Note: the PDK is modified. The flow below ran on IHP SG13G2 with a modified .lib file, in which the cells' delays, pin capacitances and power were randomly rescaled. The results are therefore not those of the original IHP SG13G2. The other PDK files (.lef, .gds, wire RC) are unchanged.

`config.mk`:
```
export PLATFORM = ihp-sg13g2
export DESIGN_NAME = aes_key_reverser_flat
export DESIGN_NICKNAME = d
export VERILOG_FILES = /design/src/rtl/aes_key_reverser_if.sv /design/src/rtl/aes_key_reverser.sv /design/src/flat_wrapper.sv
export SDC_FILE = /design/constraint.sdc
export NUM_CORES = 1
export LEC_CHECK = 0
export ABC_AREA = 1
export BUFFER_PORTS_ARGS = -buffer_cell sg13g2_buf_2
export CELL_PAD_IN_SITES_DETAIL_PLACEMENT = 0
export CELL_PAD_IN_SITES_GLOBAL_PLACEMENT = 1
export CORE_ASPECT_RATIO = 1.25
export CORE_MARGIN = 35
export CORE_UTILIZATION = 49
export DETAILED_ROUTE_END_ITERATION = 8
export LIB_FILES = /design/modified/sg13g2_stdcell_typ_1p20V_25C.lib
export PLACE_DENSITY = 0.95
export SETUP_SLACK_MARGIN = 0.4
export SYNTH_ARGS = -nofsm -noshare
export SYNTH_HDL_FRONTEND = slang
export SYNTH_SLANG_ARGS = --single-unit
```
`constraint.sdc`:
```
create_clock -name clk -period 4.1 [get_ports clk]
set_input_delay 0 -clock clk [delete_from_list [all_inputs] [get_ports clk]]
set_output_delay 0 -clock clk [all_outputs]
set_load 0.1 [all_outputs]
```
`src/rtl/aes_key_reverser_if.sv`:
```
// rtl/aes_key_reverser_if.sv - start/key-load request and round-key stream bundle for aes_key_reverser
interface aes_key_reverser_if;
  logic         start;
  logic [127:0] last_key;
  logic [127:0] round_key;
  logic [3:0]   round_idx;
  logic         key_valid;
  logic         key_ready;
  logic         busy;
  logic         done;

  modport master (
    output start, last_key, key_ready,
    input  round_key, round_idx, key_valid, busy, done
  );

  modport slave (
    input  start, last_key, key_ready,
    output round_key, round_idx, key_valid, busy, done
  );
endinterface

```
`src/rtl/aes_key_reverser.sv`:
```
// rtl/aes_key_reverser.sv - AES-128 reverse key schedule, streams K10..K0 one round per cycle
// Optional AES_KEY_REVERSER_EQINV_EN: InvMixColumns on output keys 1..9 for the equivalent inverse cipher.
module aes_key_reverser #(
  parameter int NR = 10
) (
  input  logic              clk,
  input  logic              rst_n,
  aes_key_reverser_if.slave kif
);

  if (NR != 10) begin : g_nr_check
    $error("aes_key_reverser: only NR=10 (AES-128) is supported");
  end

  localparam logic [2047:0] SBOX_TBL = {
    128'h637c777bf26b6fc53001672bfed7ab76, 128'hca82c97dfa5947f0add4a2af9ca472c0,
    128'hb7fd9326363ff7cc34a5e5f171d83115, 128'h04c723c31896059a071280e2eb27b275,
    128'h09832c1a1b6e5aa0523bd6b329e32f84, 128'h53d100ed20fcb15b6acbbe394a4c58cf,
    128'hd0efaafb434d338545f9027f503c9fa8, 128'h51a3408f929d38f5bcb6da2110fff3d2,
    128'hcd0c13ec5f974417c4a77e3d645d1973, 128'h60814fdc222a908846eeb814de5e0bdb,
    128'he0323a0a4906245cc2d3ac629195e479, 128'he7c8376d8dd54ea96c56f4ea657aae08,
    128'hba78252e1ca6b4c6e8dd741f4bbd8b8a, 128'h703eb5664803f60e613557b986c11d9e,
    128'he1f8981169d98e949b1e87e9ce5528df, 128'h8ca1890dbfe6426841992d0fb054bb16
  };

  typedef enum logic {IDLE, EMIT} state_e;

  function automatic logic [7:0] sbox(input logic [7:0] x);
    return SBOX_TBL[2047 - 8*int'(x) -: 8];
  endfunction

  function automatic logic [31:0] sub_word(input logic [31:0] x);
    return {sbox(x[31:24]), sbox(x[23:16]), sbox(x[15:8]), sbox(x[7:0])};
  endfunction

  // Index 0 never reaches the datapath; it decodes to zero.
  function automatic logic [7:0] rcon(input logic [3:0] r);
    case (r)
      4'd1:    return 8'h01;
      4'd2:    return 8'h02;
      4'd3:    return 8'h04;
      4'd4:    return 8'h08;
      4'd5:    return 8'h10;
      4'd6:    return 8'h20;
      4'd7:    return 8'h40;
      4'd8:    return 8'h80;
      4'd9:    return 8'h1b;
      4'd10:   return 8'h36;
      default: return 8'h00;
    endcase
  endfunction

  state_e       state_q, state_d;
  logic [127:0] cur_key_q, cur_key_d;
  logic [3:0]   round_idx_q, round_idx_d;
  logic         key_valid_q, key_valid_d;
  logic         busy_q, busy_d;
  logic         done_q, done_d;

  logic [31:0]  a0, a1, a2, a3, b0, b1, b2, b3;
  logic [127:0] prev_key;

  assign a0 = cur_key_q[127:96];
  assign a1 = cur_key_q[95:64];
  assign a2 = cur_key_q[63:32];
  assign a3 = cur_key_q[31:0];
  assign b3 = a3 ^ a2;
  assign b2 = a2 ^ a1;
  assign b1 = a1 ^ a0;
  assign b0 = a0 ^ sub_word({b3[23:0], b3[31:24]}) ^ {rcon(round_idx_q), 24'h0};
  assign prev_key = {b0, b1, b2, b3};

  always_ff @(posedge clk or negedge rst_n) begin
    if (!rst_n) begin
      state_q     <= IDLE;
      cur_key_q   <= '0;
      round_idx_q <= '0;
      key_valid_q <= 1'b0;
      busy_q      <= 1'b0;
      done_q      <= 1'b0;
    end else begin
      state_q     <= state_d;
      cur_key_q   <= cur_key_d;
      round_idx_q <= round_idx_d;
      key_valid_q <= key_valid_d;
      busy_q      <= busy_d;
      done_q      <= done_d;
    end
  end

  always_comb begin
    state_d     = state_q;
    cur_key_d   = cur_key_q;
    round_idx_d = round_idx_q;
    key_valid_d = key_valid_q;
    busy_d      = busy_q;
    done_d      = 1'b0;
    case (state_q)
      IDLE: begin
        if (kif.start) begin
          cur_key_d   = kif.last_key;
          round_idx_d = 4'(NR);
          key_valid_d = 1'b1;
          busy_d      = 1'b1;
          state_d     = EMIT;
        end
      end
      EMIT: begin
        if (kif.key_ready) begin
          if (round_idx_q != 4'd0) begin
            cur_key_d   = prev_key;
            round_idx_d = round_idx_q - 4'd1;
          end else begin
            key_valid_d = 1'b0;
            busy_d      = 1'b0;
            done_d      = 1'b1;
            state_d     = IDLE;
          end
        end
      end
      default: state_d = IDLE;
    endcase
  end

`ifdef AES_KEY_REVERSER_EQINV_EN
  function automatic logic [7:0] xt(input logic [7:0] x);
    return {x[6:0], 1'b0} ^ (x[7] ? 8'h1b : 8'h00);
  endfunction

  function automatic logic [31:0] inv_mix_col(input logic [31:0] c);
    logic [7:0] s [4];
    logic [7:0] m2 [4];
    logic [7:0] m4 [4];
    logic [7:0] m8 [4];
    logic [7:0] m9 [4];
    logic [7:0] mb [4];
    logic [7:0] md [4];
    logic [7:0] me [4];
    for (int i = 0; i < 4; i++) begin
      s[i]  = c[31-8*i -: 8];
      m2[i] = xt(s[i]);
      m4[i] = xt(m2[i]);
      m8[i] = xt(m4[i]);
      m9[i] = m8[i] ^ s[i];
      mb[i] = m8[i] ^ m2[i] ^ s[i];
      md[i] = m8[i] ^ m4[i] ^ s[i];
      me[i] = m8[i] ^ m4[i] ^ m2[i];
    end
    return {me[0] ^ mb[1] ^ md[2] ^ m9[3],
            m9[0] ^ me[1] ^ mb[2] ^ md[3],
            md[0] ^ m9[1] ^ me[2] ^ mb[3],
            mb[0] ^ md[1] ^ m9[2] ^ me[3]};
  endfunction

  logic [127:0] round_key_eq;

  // The cur_key chain stays raw; only the presented key is transformed.
  always_comb begin
    round_key_eq = cur_key_q;
    if (round_idx_q != 4'd0 && round_idx_q != 4'(NR)) begin
      round_key_eq = {inv_mix_col(a0), inv_mix_col(a1), inv_mix_col(a2), inv_mix_col(a3)};
    end
  end

  assign kif.round_key = round_key_eq;
`else
  assign kif.round_key = cur_key_q;
`endif

  assign kif.round_idx = round_idx_q;
  assign kif.key_valid = key_valid_q;
  assign kif.busy      = busy_q;
  assign kif.done      = done_q;

endmodule
```
`src/flat_wrapper.sv`:
```
// flat-port wrapper written by rule: the top's interface ports become plain ports
module aes_key_reverser_flat 
#(
  parameter int NR = 10
)
  (clk, rst_n, kif_start, kif_last_key, kif_key_ready, kif_round_key, kif_round_idx, kif_key_valid, kif_busy, kif_done);
  aes_key_reverser_if kif_i ();
  input  logic clk;
  input  logic rst_n;
  input wire logic [$bits(kif_i.start)-1:0] kif_start;
  input wire logic [$bits(kif_i.last_key)-1:0] kif_last_key;
  input wire logic [$bits(kif_i.key_ready)-1:0] kif_key_ready;
  output wire logic [$bits(kif_i.round_key)-1:0] kif_round_key;
  output wire logic [$bits(kif_i.round_idx)-1:0] kif_round_idx;
  output wire logic [$bits(kif_i.key_valid)-1:0] kif_key_valid;
  output wire logic [$bits(kif_i.busy)-1:0] kif_busy;
  output wire logic [$bits(kif_i.done)-1:0] kif_done;
  assign kif_i.start = kif_start;
  assign kif_i.last_key = kif_last_key;
  assign kif_i.key_ready = kif_key_ready;
  assign kif_round_key = kif_i.round_key;
  assign kif_round_idx = kif_i.round_idx;
  assign kif_key_valid = kif_i.key_valid;
  assign kif_busy = kif_i.busy;
  assign kif_done = kif_i.done;
  aes_key_reverser #(.NR(NR)) u_core (.clk(clk), .rst_n(rst_n), .kif(kif_i));
endmodule
```
`ihp-sg13g2_excerpts/config.mk`:
```
# Excerpt of ihp-sg13g2/config.mk
# A value set with ?= is a default, which the design's own settings replace.
export DONT_USE_CELLS += \
sg13g2_lgcp_1 \
sg13g2_sighold \
sg13g2_slgcp_1 \
sg13g2_dfrbp_2
export MIN_ROUTING_LAYER    ?= Metal2
export MAX_ROUTING_LAYER    ?= Metal5
```
`ihp-sg13g2_excerpts/tech.lef`:
```
# Excerpt of ihp-sg13g2/lef/sg13g2_tech.lef
LAYER Metal1
  TYPE ROUTING ;
  DIRECTION HORIZONTAL ;
  PITCH 0.42 ;
  WIDTH 0.16 ;
END Metal1
LAYER Metal2
  TYPE ROUTING ;
  DIRECTION VERTICAL ;
  PITCH 0.48 ;
  WIDTH 0.20 ;
END Metal2
LAYER Metal3
  TYPE ROUTING ;
  DIRECTION HORIZONTAL ;
  PITCH 0.42 ;
  WIDTH 0.20 ;
END Metal3
LAYER Metal4
  TYPE ROUTING ;
  DIRECTION VERTICAL ;
  PITCH 0.48 ;
  WIDTH 0.20 ;
END Metal4
LAYER Metal5
  TYPE ROUTING ;
  DIRECTION HORIZONTAL ;
  PITCH 0.42 ;
  WIDTH 0.20 ;
END Metal5
# Excerpt of ihp-sg13g2/lef/sg13g2_stdcell.lef
SITE CoreSite
  CLASS CORE ;
  SIZE 0.48 BY 3.78 ;
END CoreSite
```
`ihp-sg13g2_excerpts/setRC.tcl`:
```
# Excerpt of ihp-sg13g2/setRC.tcl
# Resistance in kohm and capacitance in pF, per um of wire. Final timing uses extracted values instead.
set_layer_rc -layer Metal2 -resistance 2.53519E-03 -capacitance 1.69121E-04
set_layer_rc -layer Metal3 -resistance 1.54329E-03 -capacitance 1.82832E-04
set_layer_rc -layer Metal4 -resistance 6.31424E-04 -capacitance 1.66454E-04
set_layer_rc -layer Metal5 -resistance 6.84051E-04 -capacitance 8.57431E-05
set_wire_rc -signal -resistance 2.07259E-03 -capacitance 1.73072E-04
set_wire_rc -clock -resistance 2.48603E-03 -capacitance 1.44812E-04
```
`ihp-sg13g2_excerpts/modified/cells.lib`:
```
/* modified .lib: these are not the original PDK's values */
/* An excerpt, not the whole library; the values are the modified ones that the flow read. It holds,
   for a selection of cell families, the type with the most total area after synthesis. Some cells
   of the worst setup path after layout are included. Delay tables are given for some arcs of that
   path, cut to the rows and columns near its slews and loads. The other tables are samples, cut to
   their first index points. Other cells, attributes and tables are omitted. */
/* /design/modified/sg13g2_stdcell_typ_1p20V_25C.lib (modified) */
library (sg13g2_stdcell_typ_1p20V_25C) {
  delay_model : table_lookup;
  capacitive_load_unit (1,pf);
  leakage_power_unit : "1pW";
  time_unit : "1ns";
  voltage_unit : "1V";
  nom_voltage : 1.2;
  power_lut_template (POWER_7x7ds1) {
    variable_1 : input_transition_time;
    variable_2 : total_output_net_capacitance;
  }
  lu_table_template (TIMING_DELAY_7x7ds1) {
    variable_1 : input_net_transition;
    variable_2 : total_output_net_capacitance;
  }
  power_lut_template (passive_POWER_7x1ds1) {
    variable_1 : input_transition_time;
  }
  cell (sg13g2_a21oi_1) {
    area : 9.072;
    cell_leakage_power : 58.3833;
    pin (Y) {
      direction : "output";
      function : "!((A1*A2)+B1)";
      timing () {
        related_pin : "A1";
        timing_sense : negative_unate;
        timing_type : combinational;
        cell_fall (TIMING_DELAY_7x7ds1) {
          index_1 ("0.0966, 0.174, 0.3294");
          index_2 ("0.001, 0.0234, 0.039");
          values ( \
            "0.0693189, 0.17805, 0.2433", \
            "0.087735, 0.215368, 0.284248", \
            "0.113246, 0.27447, 0.354699" \
          );
        }
      }
    }
    pin (A1) {
      direction : "input";
      capacitance : 0.0036167;
    }
    pin (A2) {
      direction : "input";
      capacitance : 0.00365939;
    }
    pin (B1) {
      direction : "input";
      capacitance : 0.00345395;
    }
  }
  cell (sg13g2_and2_1) {
    area : 9.072;
    cell_leakage_power : 79.8138;
    pin (X) {
      direction : "output";
      function : "(A*B)";
      timing () {
        related_pin : "A";
        timing_sense : positive_unate;
        timing_type : combinational;
        cell_rise (TIMING_DELAY_7x7ds1) {
          index_1 ("0.0186, 0.0966");
          index_2 ("0.001, 0.0234");
          values ( \
            "0.104087, 0.212079", \
            "0.154625, 0.264145" \
          );
        }
      }
    }
    pin (A) {
      direction : "input";
      capacitance : 0.00305107;
    }
    pin (B) {
      direction : "input";
      capacitance : 0.00304334;
    }
  }
  cell (sg13g2_buf_1) {
    area : 7.2576;
    pin (X) {
      direction : "output";
      function : "A";
      timing () {
        related_pin : "A";
        timing_sense : positive_unate;
        timing_type : combinational;
        cell_rise (TIMING_DELAY_7x7ds1) {
          index_1 ("0.0966, 0.174, 0.3294, 0.6408");
          index_2 ("0.0234, 0.039, 0.0648");
          values ( \
            "0.207427, 0.268096, 0.367919", \
            "0.237383, 0.297937, 0.397928", \
            "0.281759, 0.342199, 0.441738", \
            "0.346121, 0.406043, 0.505455" \
          );
        }
      }
    }
    pin (A) {
      direction : "input";
      capacitance : 0.00212759;
    }
  }
  cell (sg13g2_buf_8) {
    area : 23.5872;
    cell_leakage_power : 367.126;
    pin (X) {
      direction : "output";
      function : "A";
    }
    pin (A) {
      direction : "input";
      capacitance : 0.00805183;
    }
  }
  cell (sg13g2_dfrbpq_1) {
    area : 48.9888;
    cell_leakage_power : 495.201;
    pin (Q) {
      direction : "output";
      function : "IQ";
      timing () {
        related_pin : "CLK";
        timing_sense : non_unate;
        timing_type : rising_edge;
        cell_fall (TIMING_DELAY_7x7ds1) {
          index_1 ("0.0186, 0.0966");
          index_2 ("0.0234, 0.039, 0.0648");
          values ( \
            "0.188206, 0.219358, 0.270773", \
            "0.222168, 0.253443, 0.304831" \
          );
        }
      }
    }
    pin (CLK) {
      direction : "input";
      capacitance : 0.00321283;
      internal_power () {
        rise_power (passive_POWER_7x1ds1) {
          index_1 ("0.0186, 0.0966, 0.174");
          values ( \
            "0.00784323, 0.00756895, 0.0075877" \
          );
        }
      }
    }
    pin (D) {
      direction : "input";
      capacitance : 0.00164676;
    }
    pin (RESET_B) {
      direction : "input";
      capacitance : 0.00590053;
    }
    ff (IQ,IQN) {
      clear : "RESET_B'";
      clocked_on : "CLK";
      next_state : "D";
    }
  }
  cell (sg13g2_inv_1) {
    area : 5.4432;
    cell_leakage_power : 29.6115;
    pin (Y) {
      direction : "output";
      function : "!(A)";
    }
    pin (A) {
      direction : "input";
      capacitance : 0.00355564;
    }
  }
  cell (sg13g2_inv_2) {
    area : 7.2576;
    pin (Y) {
      direction : "output";
      function : "!(A)";
      timing () {
        related_pin : "A";
        timing_sense : negative_unate;
        timing_type : combinational;
        cell_rise (TIMING_DELAY_7x7ds1) {
          index_1 ("0.0966, 0.174");
          index_2 ("0.001, 0.0468, 0.078");
          values ( \
            "0.0356833, 0.134319, 0.181999", \
            "0.0438061, 0.169711, 0.223113" \
          );
        }
      }
    }
    pin (A) {
      direction : "input";
      capacitance : 0.00703685;
    }
  }
  cell (sg13g2_mux2_1) {
    area : 18.144;
    cell_leakage_power : 199.535;
    pin (X) {
      direction : "output";
      function : "(!S*A0)+(S*A1)";
      timing () {
        related_pin : "A0";
        timing_sense : positive_unate;
        timing_type : combinational;
        cell_rise (TIMING_DELAY_7x7ds1) {
          index_1 ("0.0186, 0.0966, 0.174");
          index_2 ("0.001, 0.0234, 0.039");
          values ( \
            "0.117421, 0.222382, 0.288357", \
            "0.170204, 0.27566, 0.341778", \
            "0.206123, 0.312905, 0.379236" \
          );
        }
      }
    }
    pin (A0) {
      direction : "input";
      capacitance : 0.00358691;
    }
    pin (A1) {
      direction : "input";
      capacitance : 0.00372115;
    }
    pin (S) {
      direction : "input";
      capacitance : 0.0065149;
    }
  }
  cell (sg13g2_nand2_1) {
    area : 7.2576;
    cell_leakage_power : 50.3723;
    pin (Y) {
      direction : "output";
      function : "!(A*B)";
      timing () {
        related_pin : "A";
        timing_sense : negative_unate;
        timing_type : combinational;
        cell_rise (TIMING_DELAY_7x7ds1) {
          index_1 ("0.0186, 0.0966");
          index_2 ("0.001, 0.0234");
          values ( \
            "0.0281703, 0.107707", \
            "0.0541949, 0.160596" \
          );
        }
      }
    }
    pin (A) {
      direction : "input";
      capacitance : 0.00360741;
    }
    pin (B) {
      direction : "input";
      capacitance : 0.00372265;
    }
  }
  cell (sg13g2_nor2_1) {
    area : 7.2576;
    cell_leakage_power : 52.2418;
    pin (Y) {
      direction : "output";
      function : "!(A+B)";
      timing () {
        related_pin : "B";
        timing_sense : negative_unate;
        timing_type : combinational;
        cell_fall (TIMING_DELAY_7x7ds1) {
          index_1 ("0.0186, 0.0966");
          index_2 ("0.001, 0.0234");
          values ( \
            "0.0236938, 0.0796398", \
            "0.0466522, 0.129363" \
          );
        }
      }
      internal_power () {
        related_pin : "B";
        rise_power (POWER_7x7ds1) {
          index_1 ("0.0186, 0.0966");
          index_2 ("0.001, 0.0234");
          values ( \
            "0.00221144, 0.00262507", \
            "0.00212886, 0.0023743" \
          );
        }
      }
    }
    pin (A) {
      direction : "input";
      capacitance : 0.00307109;
    }
    pin (B) {
      direction : "input";
      capacitance : 0.00294825;
    }
  }
  cell (sg13g2_o21ai_1) {
    area : 9.072;
    cell_leakage_power : 59.5208;
    pin (Y) {
      direction : "output";
      function : "!((A1+A2)*B1)";
      timing () {
        related_pin : "A2";
        timing_sense : negative_unate;
        timing_type : combinational;
        cell_rise (TIMING_DELAY_7x7ds1) {
          index_1 ("0.0186, 0.0966");
          index_2 ("0.001, 0.0234");
          values ( \
            "0.0543899, 0.201219", \
            "0.0817446, 0.234353" \
          );
        }
      }
      internal_power () {
        related_pin : "B1";
        rise_power (POWER_7x7ds1) {
          index_1 ("0.0186, 0.0966");
          index_2 ("0.001, 0.0234");
          values ( \
            "0.00172614, 0.00224959", \
            "0.00156982, 0.00200902" \
          );
        }
      }
    }
    pin (A1) {
      direction : "input";
      capacitance : 0.00296696;
    }
    pin (A2) {
      direction : "input";
      capacitance : 0.00293973;
    }
    pin (B1) {
      direction : "input";
      capacitance : 0.00282447;
    }
  }
  cell (sg13g2_or3_1) {
    area : 12.7008;
    cell_leakage_power : 71.9346;
    pin (X) {
      direction : "output";
      function : "(A+B+C)";
      timing () {
        related_pin : "A";
        timing_sense : positive_unate;
        timing_type : combinational;
        cell_rise (TIMING_DELAY_7x7ds1) {
          index_1 ("0.0186, 0.0966, 0.174");
          index_2 ("0.001, 0.0234, 0.039");
          values ( \
            "0.0865056, 0.177144, 0.235715", \
            "0.141292, 0.232459, 0.290977", \
            "0.17854, 0.27117, 0.329637" \
          );
        }
      }
    }
    pin (A) {
      direction : "input";
      capacitance : 0.00285365;
    }
    pin (B) {
      direction : "input";
      capacitance : 0.00278039;
    }
    pin (C) {
      direction : "input";
      capacitance : 0.00264339;
    }
  }
  cell (sg13g2_xnor2_1) {
    area : 14.5152;
    cell_leakage_power : 126.599;
    pin (Y) {
      direction : "output";
      function : "!(A^B)";
      timing () {
        related_pin : "A";
        timing_sense : non_unate;
        timing_type : combinational;
        cell_rise (TIMING_DELAY_7x7ds1) {
          index_1 ("0.0186, 0.0966, 0.174");
          index_2 ("0.001, 0.0234, 0.039");
          values ( \
            "0.0750666, 0.257253, 0.381359", \
            "0.113074, 0.301645, 0.426253", \
            "0.136685, 0.339986, 0.465671" \
          );
        }
      }
    }
    pin (A) {
      direction : "input";
      capacitance : 0.00556557;
    }
    pin (B) {
      direction : "input";
      capacitance : 0.00503743;
    }
  }
}
```
# results with the modified .lib
Cells and area after synthesis, for the excerpt's cell types
instances and area
  library cell      count  total area (µm²)
  o21ai_1           781    7085.2
  dfrbpq_1          135    6613.5
  nor2_1            705    5116.6
  a21oi_1           298    2703.5
  nand2_1           287    2082.9
  buf_8             71     1674.7
  buf_1             152    1103.2
  inv_1             159    865.5
  mux2_1            31     562.5
  xnor2_1           27     391.9
  inv_2             32     232.2
  or3_1             16     203.2
  and2_1            1      9.1
  other types (19)  656    6855.0
  all cells         3351   35498.9

Worst setup path after layout, arc by arc
Loads are pin plus wire capacitance. Wire resistance can move a delay away from a plain table lookup.

start of the path
  path kind = reg2reg
  clock arrival at the launching flip-flop = 0.4260 ns

arc by arc
  library cell  timing arc  edges         wire delay to the input (ns)  input transition (ns)  load capacitance (pF)  arc delay (ns)
  dfrbpq_1      CLK -> Q    rise -> fall  0.0000                        0.0335                 0.0464                 0.2395
  inv_2         A -> Y      fall -> rise  0.0019                        0.1322                 0.0258                 0.0993
  nor2_1        B -> Y      rise -> fall  0.0001                        0.0839                 0.0059                 0.0601
  nor2_2        B -> Y      fall -> rise  0.0000                        0.0396                 0.0204                 0.1067
  buf_1         A -> X      rise -> rise  0.0004                        0.1093                 0.0640                 0.3686
  buf_1         A -> X      rise -> rise  0.0005                        0.3676                 0.0447                 0.3717
  nor2_2        B -> Y      rise -> fall  0.0004                        0.2615                 0.0192                 0.1285
  nor2_1        A -> Y      fall -> rise  0.0002                        0.0947                 0.0165                 0.1735
  buf_1         A -> X      rise -> rise  0.0001                        0.1780                 0.0441                 0.3184
  o21ai_1       A2 -> Y     rise -> fall  0.0012                        0.2574                 0.0096                 0.1272
  nand2_1       A -> Y      fall -> rise  0.0001                        0.0923                 0.0156                 0.1210
  a21oi_1       A1 -> Y     rise -> fall  0.0001                        0.1182                 0.0066                 0.1029
  nor2_1        B -> Y      fall -> rise  0.0001                        0.0750                 0.0085                 0.1072
  o21ai_1       A2 -> Y     rise -> fall  0.0002                        0.1005                 0.0032                 0.0683
  o21ai_1       A2 -> Y     fall -> rise  0.0000                        0.0745                 0.0162                 0.1760
  nand2_1       A -> Y      rise -> fall  0.0005                        0.1770                 0.0031                 0.0981
  nor2b_1       B_N -> Y    fall -> fall  0.0000                        0.0709                 0.0042                 0.0962
  o21ai_1       A2 -> Y     fall -> rise  0.0000                        0.0346                 0.0021                 0.0670

end of the path
  arrival = 3.2619 ns
  data required time = 4.4112 ns
  path slack = 1.1493 ns

# results with the modified .lib
==> flow_summary.toml <==
[worst_setup_path]
cp-start-kind = "register"
setup.worst_path.class = "register to register"
r2r_end = "u_core.kif.round_key[110]"
cp_slowest_cell = "buf_1"
crit_fanout = 8
cp_top_family = "buffers and inverters"
crit_path_end_kind = "register"
cp.required_ps = 4410
cp.arrival_ps = 3260
rr_worst_depth = 17
crit_buf_inv = 4
max_stage_delay_ps = 370
crit_path_frequent_cell = "o21ai_1"
rrSetupSlack_ps = 1150
r2r-start = "u_core.kif.round_key[32]"
path_cells = "inv_2, nor2_1, nor2_2, buf_1, buf_1, nor2_2, nor2_1, buf_1, o21ai_1, nand2_1, a21oi_1, nor2_1, o21ai_1, o21ai_1, nand2_1, nor2b_1, o21ai_1"

[global_routing]
grt_start_max_net_pins = 17
grt-ovfl-total = 0
grt_pass1_vias = 25200
antenna_found_initial = 1
track_usage_pct = 14.2
grt_pass1_wl_um = 189000

[sta]
drv_fanout = 1
worstMarginPinSlew_ps = 843
hold-worst-slack_ps = 292
hold_viol = 0
clock.fmax_ghz = 0.339
period_needed_ps = 2950
post-route-period-util_pct = 72.0
drv_slew = 0
setup_tns_ps = 0
setup_viol = 0
rsz0062_at_grt = "false"
relSlewSlack_pct = 66.4
fin_skew_ps = 11.3

[logic_synthesis]
netlist_area_um2 = 35500
synth.avg_cell_area_um2 = 10.6
synth_fp_nets = 3483
ys_types = 32
ys_ff_latch = 135
synth_top_area_share_pct = 20.0
netlist_top_cells_area = "o21ai_1 20%, dfrbpq_1 19%, nor2_1 14%"
synth-main-ff-cell = "dfrbpq_1"
ys_warn_count = 1
yosys.area.top_type = "o21ai_1"
seq_area_frac_synth_pct = 18.6
netlist_instances = 3351

[clocking]
cts_resized = 0
htreeDepth = 5
clockRootBuffer = "buf_16"
clock-sinks = 135
clk_pin_slew_worst_paths_ps = 30
tritoncts = "built"
clockBufferDepth = 3
cts-buffers-inserted = 49
clk_latency_ps = 430

[floorplanning]
die_x_um = 311
core_area_um2 = 70900
num_tap_cells = 0
start_util_pct = 50.1
dieHeight_um = 371
row_count = 78
ios = 267
die_area_um2 = 115000

[worst_hold_path]
hold_path_class = "register to register"
hold_depth = 2
hold_start = "u_core.kif.key_valid"
min_to = "u_core.kif.key_valid"

[final_layout]
drive_gt1_share_pct = 14.1
fin_nets = 3886
diodes = 0
utilization_pct = 56.9
stdcell_count = 3759
area_growth_pct = 13.6

[drt]
ant_nets = 0
vias = 27600
via_per_inst = 7.34
drc_errors = 0
drt_pass1_iterations = 6
post_drt_wl_per_cell_um = 35.0
routed_wl_um = 131000
drt_first_iter_violations = 3393

[status]
status = "finished with violations"
violations = "fanout limit"

[placed_design]
post-place-cells = 3571
hpwl_um = 101000
io_buffers = 266
place_congestion = 0.728

[job]
max_cap_violations = 0
[per-layer routing]
metal	vias up	track usage, %	wire [µm]
Metal2	12300	31.4	48800
Metal1	12000	-	-
Metal4	384	3.40	21900
Metal3	2916	22.9	57800
Metal5	-	0.341	2980
[what timing repair did]
| item | 4_1_cts | 5_1_grt |
|---|---|---|
| hold buffers | 131 | 1 |
| setup buffers | 0 | 0 |
| hold endpoints to repair | 136 | 1 |
[worst min-delay path, cell delays in order, from the launching register on]
cell      delay (ps)
dfrbpq_1         170
inv_1             40
o21ai_1           50
[final cells by class]
type,count,area (µm²)
clock buffer,49,2220
inverter,202,1220
sequential,135,6610
fill,4142,30600
multi-input combinational,2662,23400
timing repair buffer,704,6800
clock inverter,7,38.1
[registers in the layout, summed over array words and instances, names as in the netlist]
| register | flops |
|---|---|
| u_core.kif.done | 1 |
| u_core.state_q | 1 |
| u_core.kif.key_valid | 1 |
| u_core.kif.round_idx | 4 |
| u_core.kif.round_key | 128 |
[metrics by stage]
stage	setup slack, ps	cell area [µm²]
after global routing	980	40300
after detailed placement	1270	35900
after floorplan	1860	35500
after CTS	1220	40300
final	1150	40300
after global placement	1300	35900
[how the worst max path moves through the flow]
| stage | from | end | slack (ps) | depth (start not counted) |
|---|---|---|---|---|
| 2_1_floorplan | u_core.kif.round_key[51] | u_core.kif.round_key[122] | 1860 | 15 |
| 3_3_place_gp | u_core.kif.round_key[32] | u_core.kif.round_key[110] | 1300 | 17 |
| 3_5_place_dp | u_core.kif.round_key[32] | u_core.kif.round_key[110] | 1270 | 17 |
| 4_1_cts | u_core.kif.round_key[32] | u_core.kif.round_key[110] | 1220 | 17 |
| 5_1_grt | u_core.kif.round_key[32] | u_core.kif.round_key[110] | 980 | 17 |
| 6_report | u_core.kif.round_key[32] | u_core.kif.round_key[110] | 1150 | 17 |
[cell usage in the layout (no fill, tap or decap), types with 78 or more instances in the layout]
master,count
buf_1,299
nor3_1,121
dlygate4sd3_1,132
nor2_2,120
a21oi_1,298
dfrbpq_1,135
o21ai_1,781
nand2_1,287
nor2_1,705
inv_1,166
nor2b_1,78
buf_2,273
[cell usage after synthesis, types with 6 or more instances]
cell type / instances
o21ai_1: 781
nor2_1: 705
a21oi_1: 298
nand2_1: 287
inv_1: 159
buf_1: 152
dfrbpq_1: 135
nor3_1: 121
nor2_2: 120
nor2b_1: 78
buf_2: 77
buf_8: 71
nand3_1: 56
buf_4: 52
a22oi_1: 43
nand2_2: 38
inv_2: 32
mux2_1: 31
xnor2_1: 27
xor2_1: 19
or3_1: 16
inv_4: 11
a21o_1: 9
nand2b_1: 9
a221oi_1: 6
[cell families (layout without fill, tap and decap cells)]
kind of cell | Yosys count | count (layout) | share of synthesized area (%)
compound gates | 1140 | 1140 | 29.6
xor+xnor | 46 | 46 | 1.88
buf+inv | 554 | 962 | 15.3
flops | 135 | 135 | 18.6
mux | 31 | 31 | 1.58
simple gates | 1445 | 1445 | 33.0
Power is not shown: default switching activity piles up to over one toggle a cycle in this logic, so the estimate is an artifact.
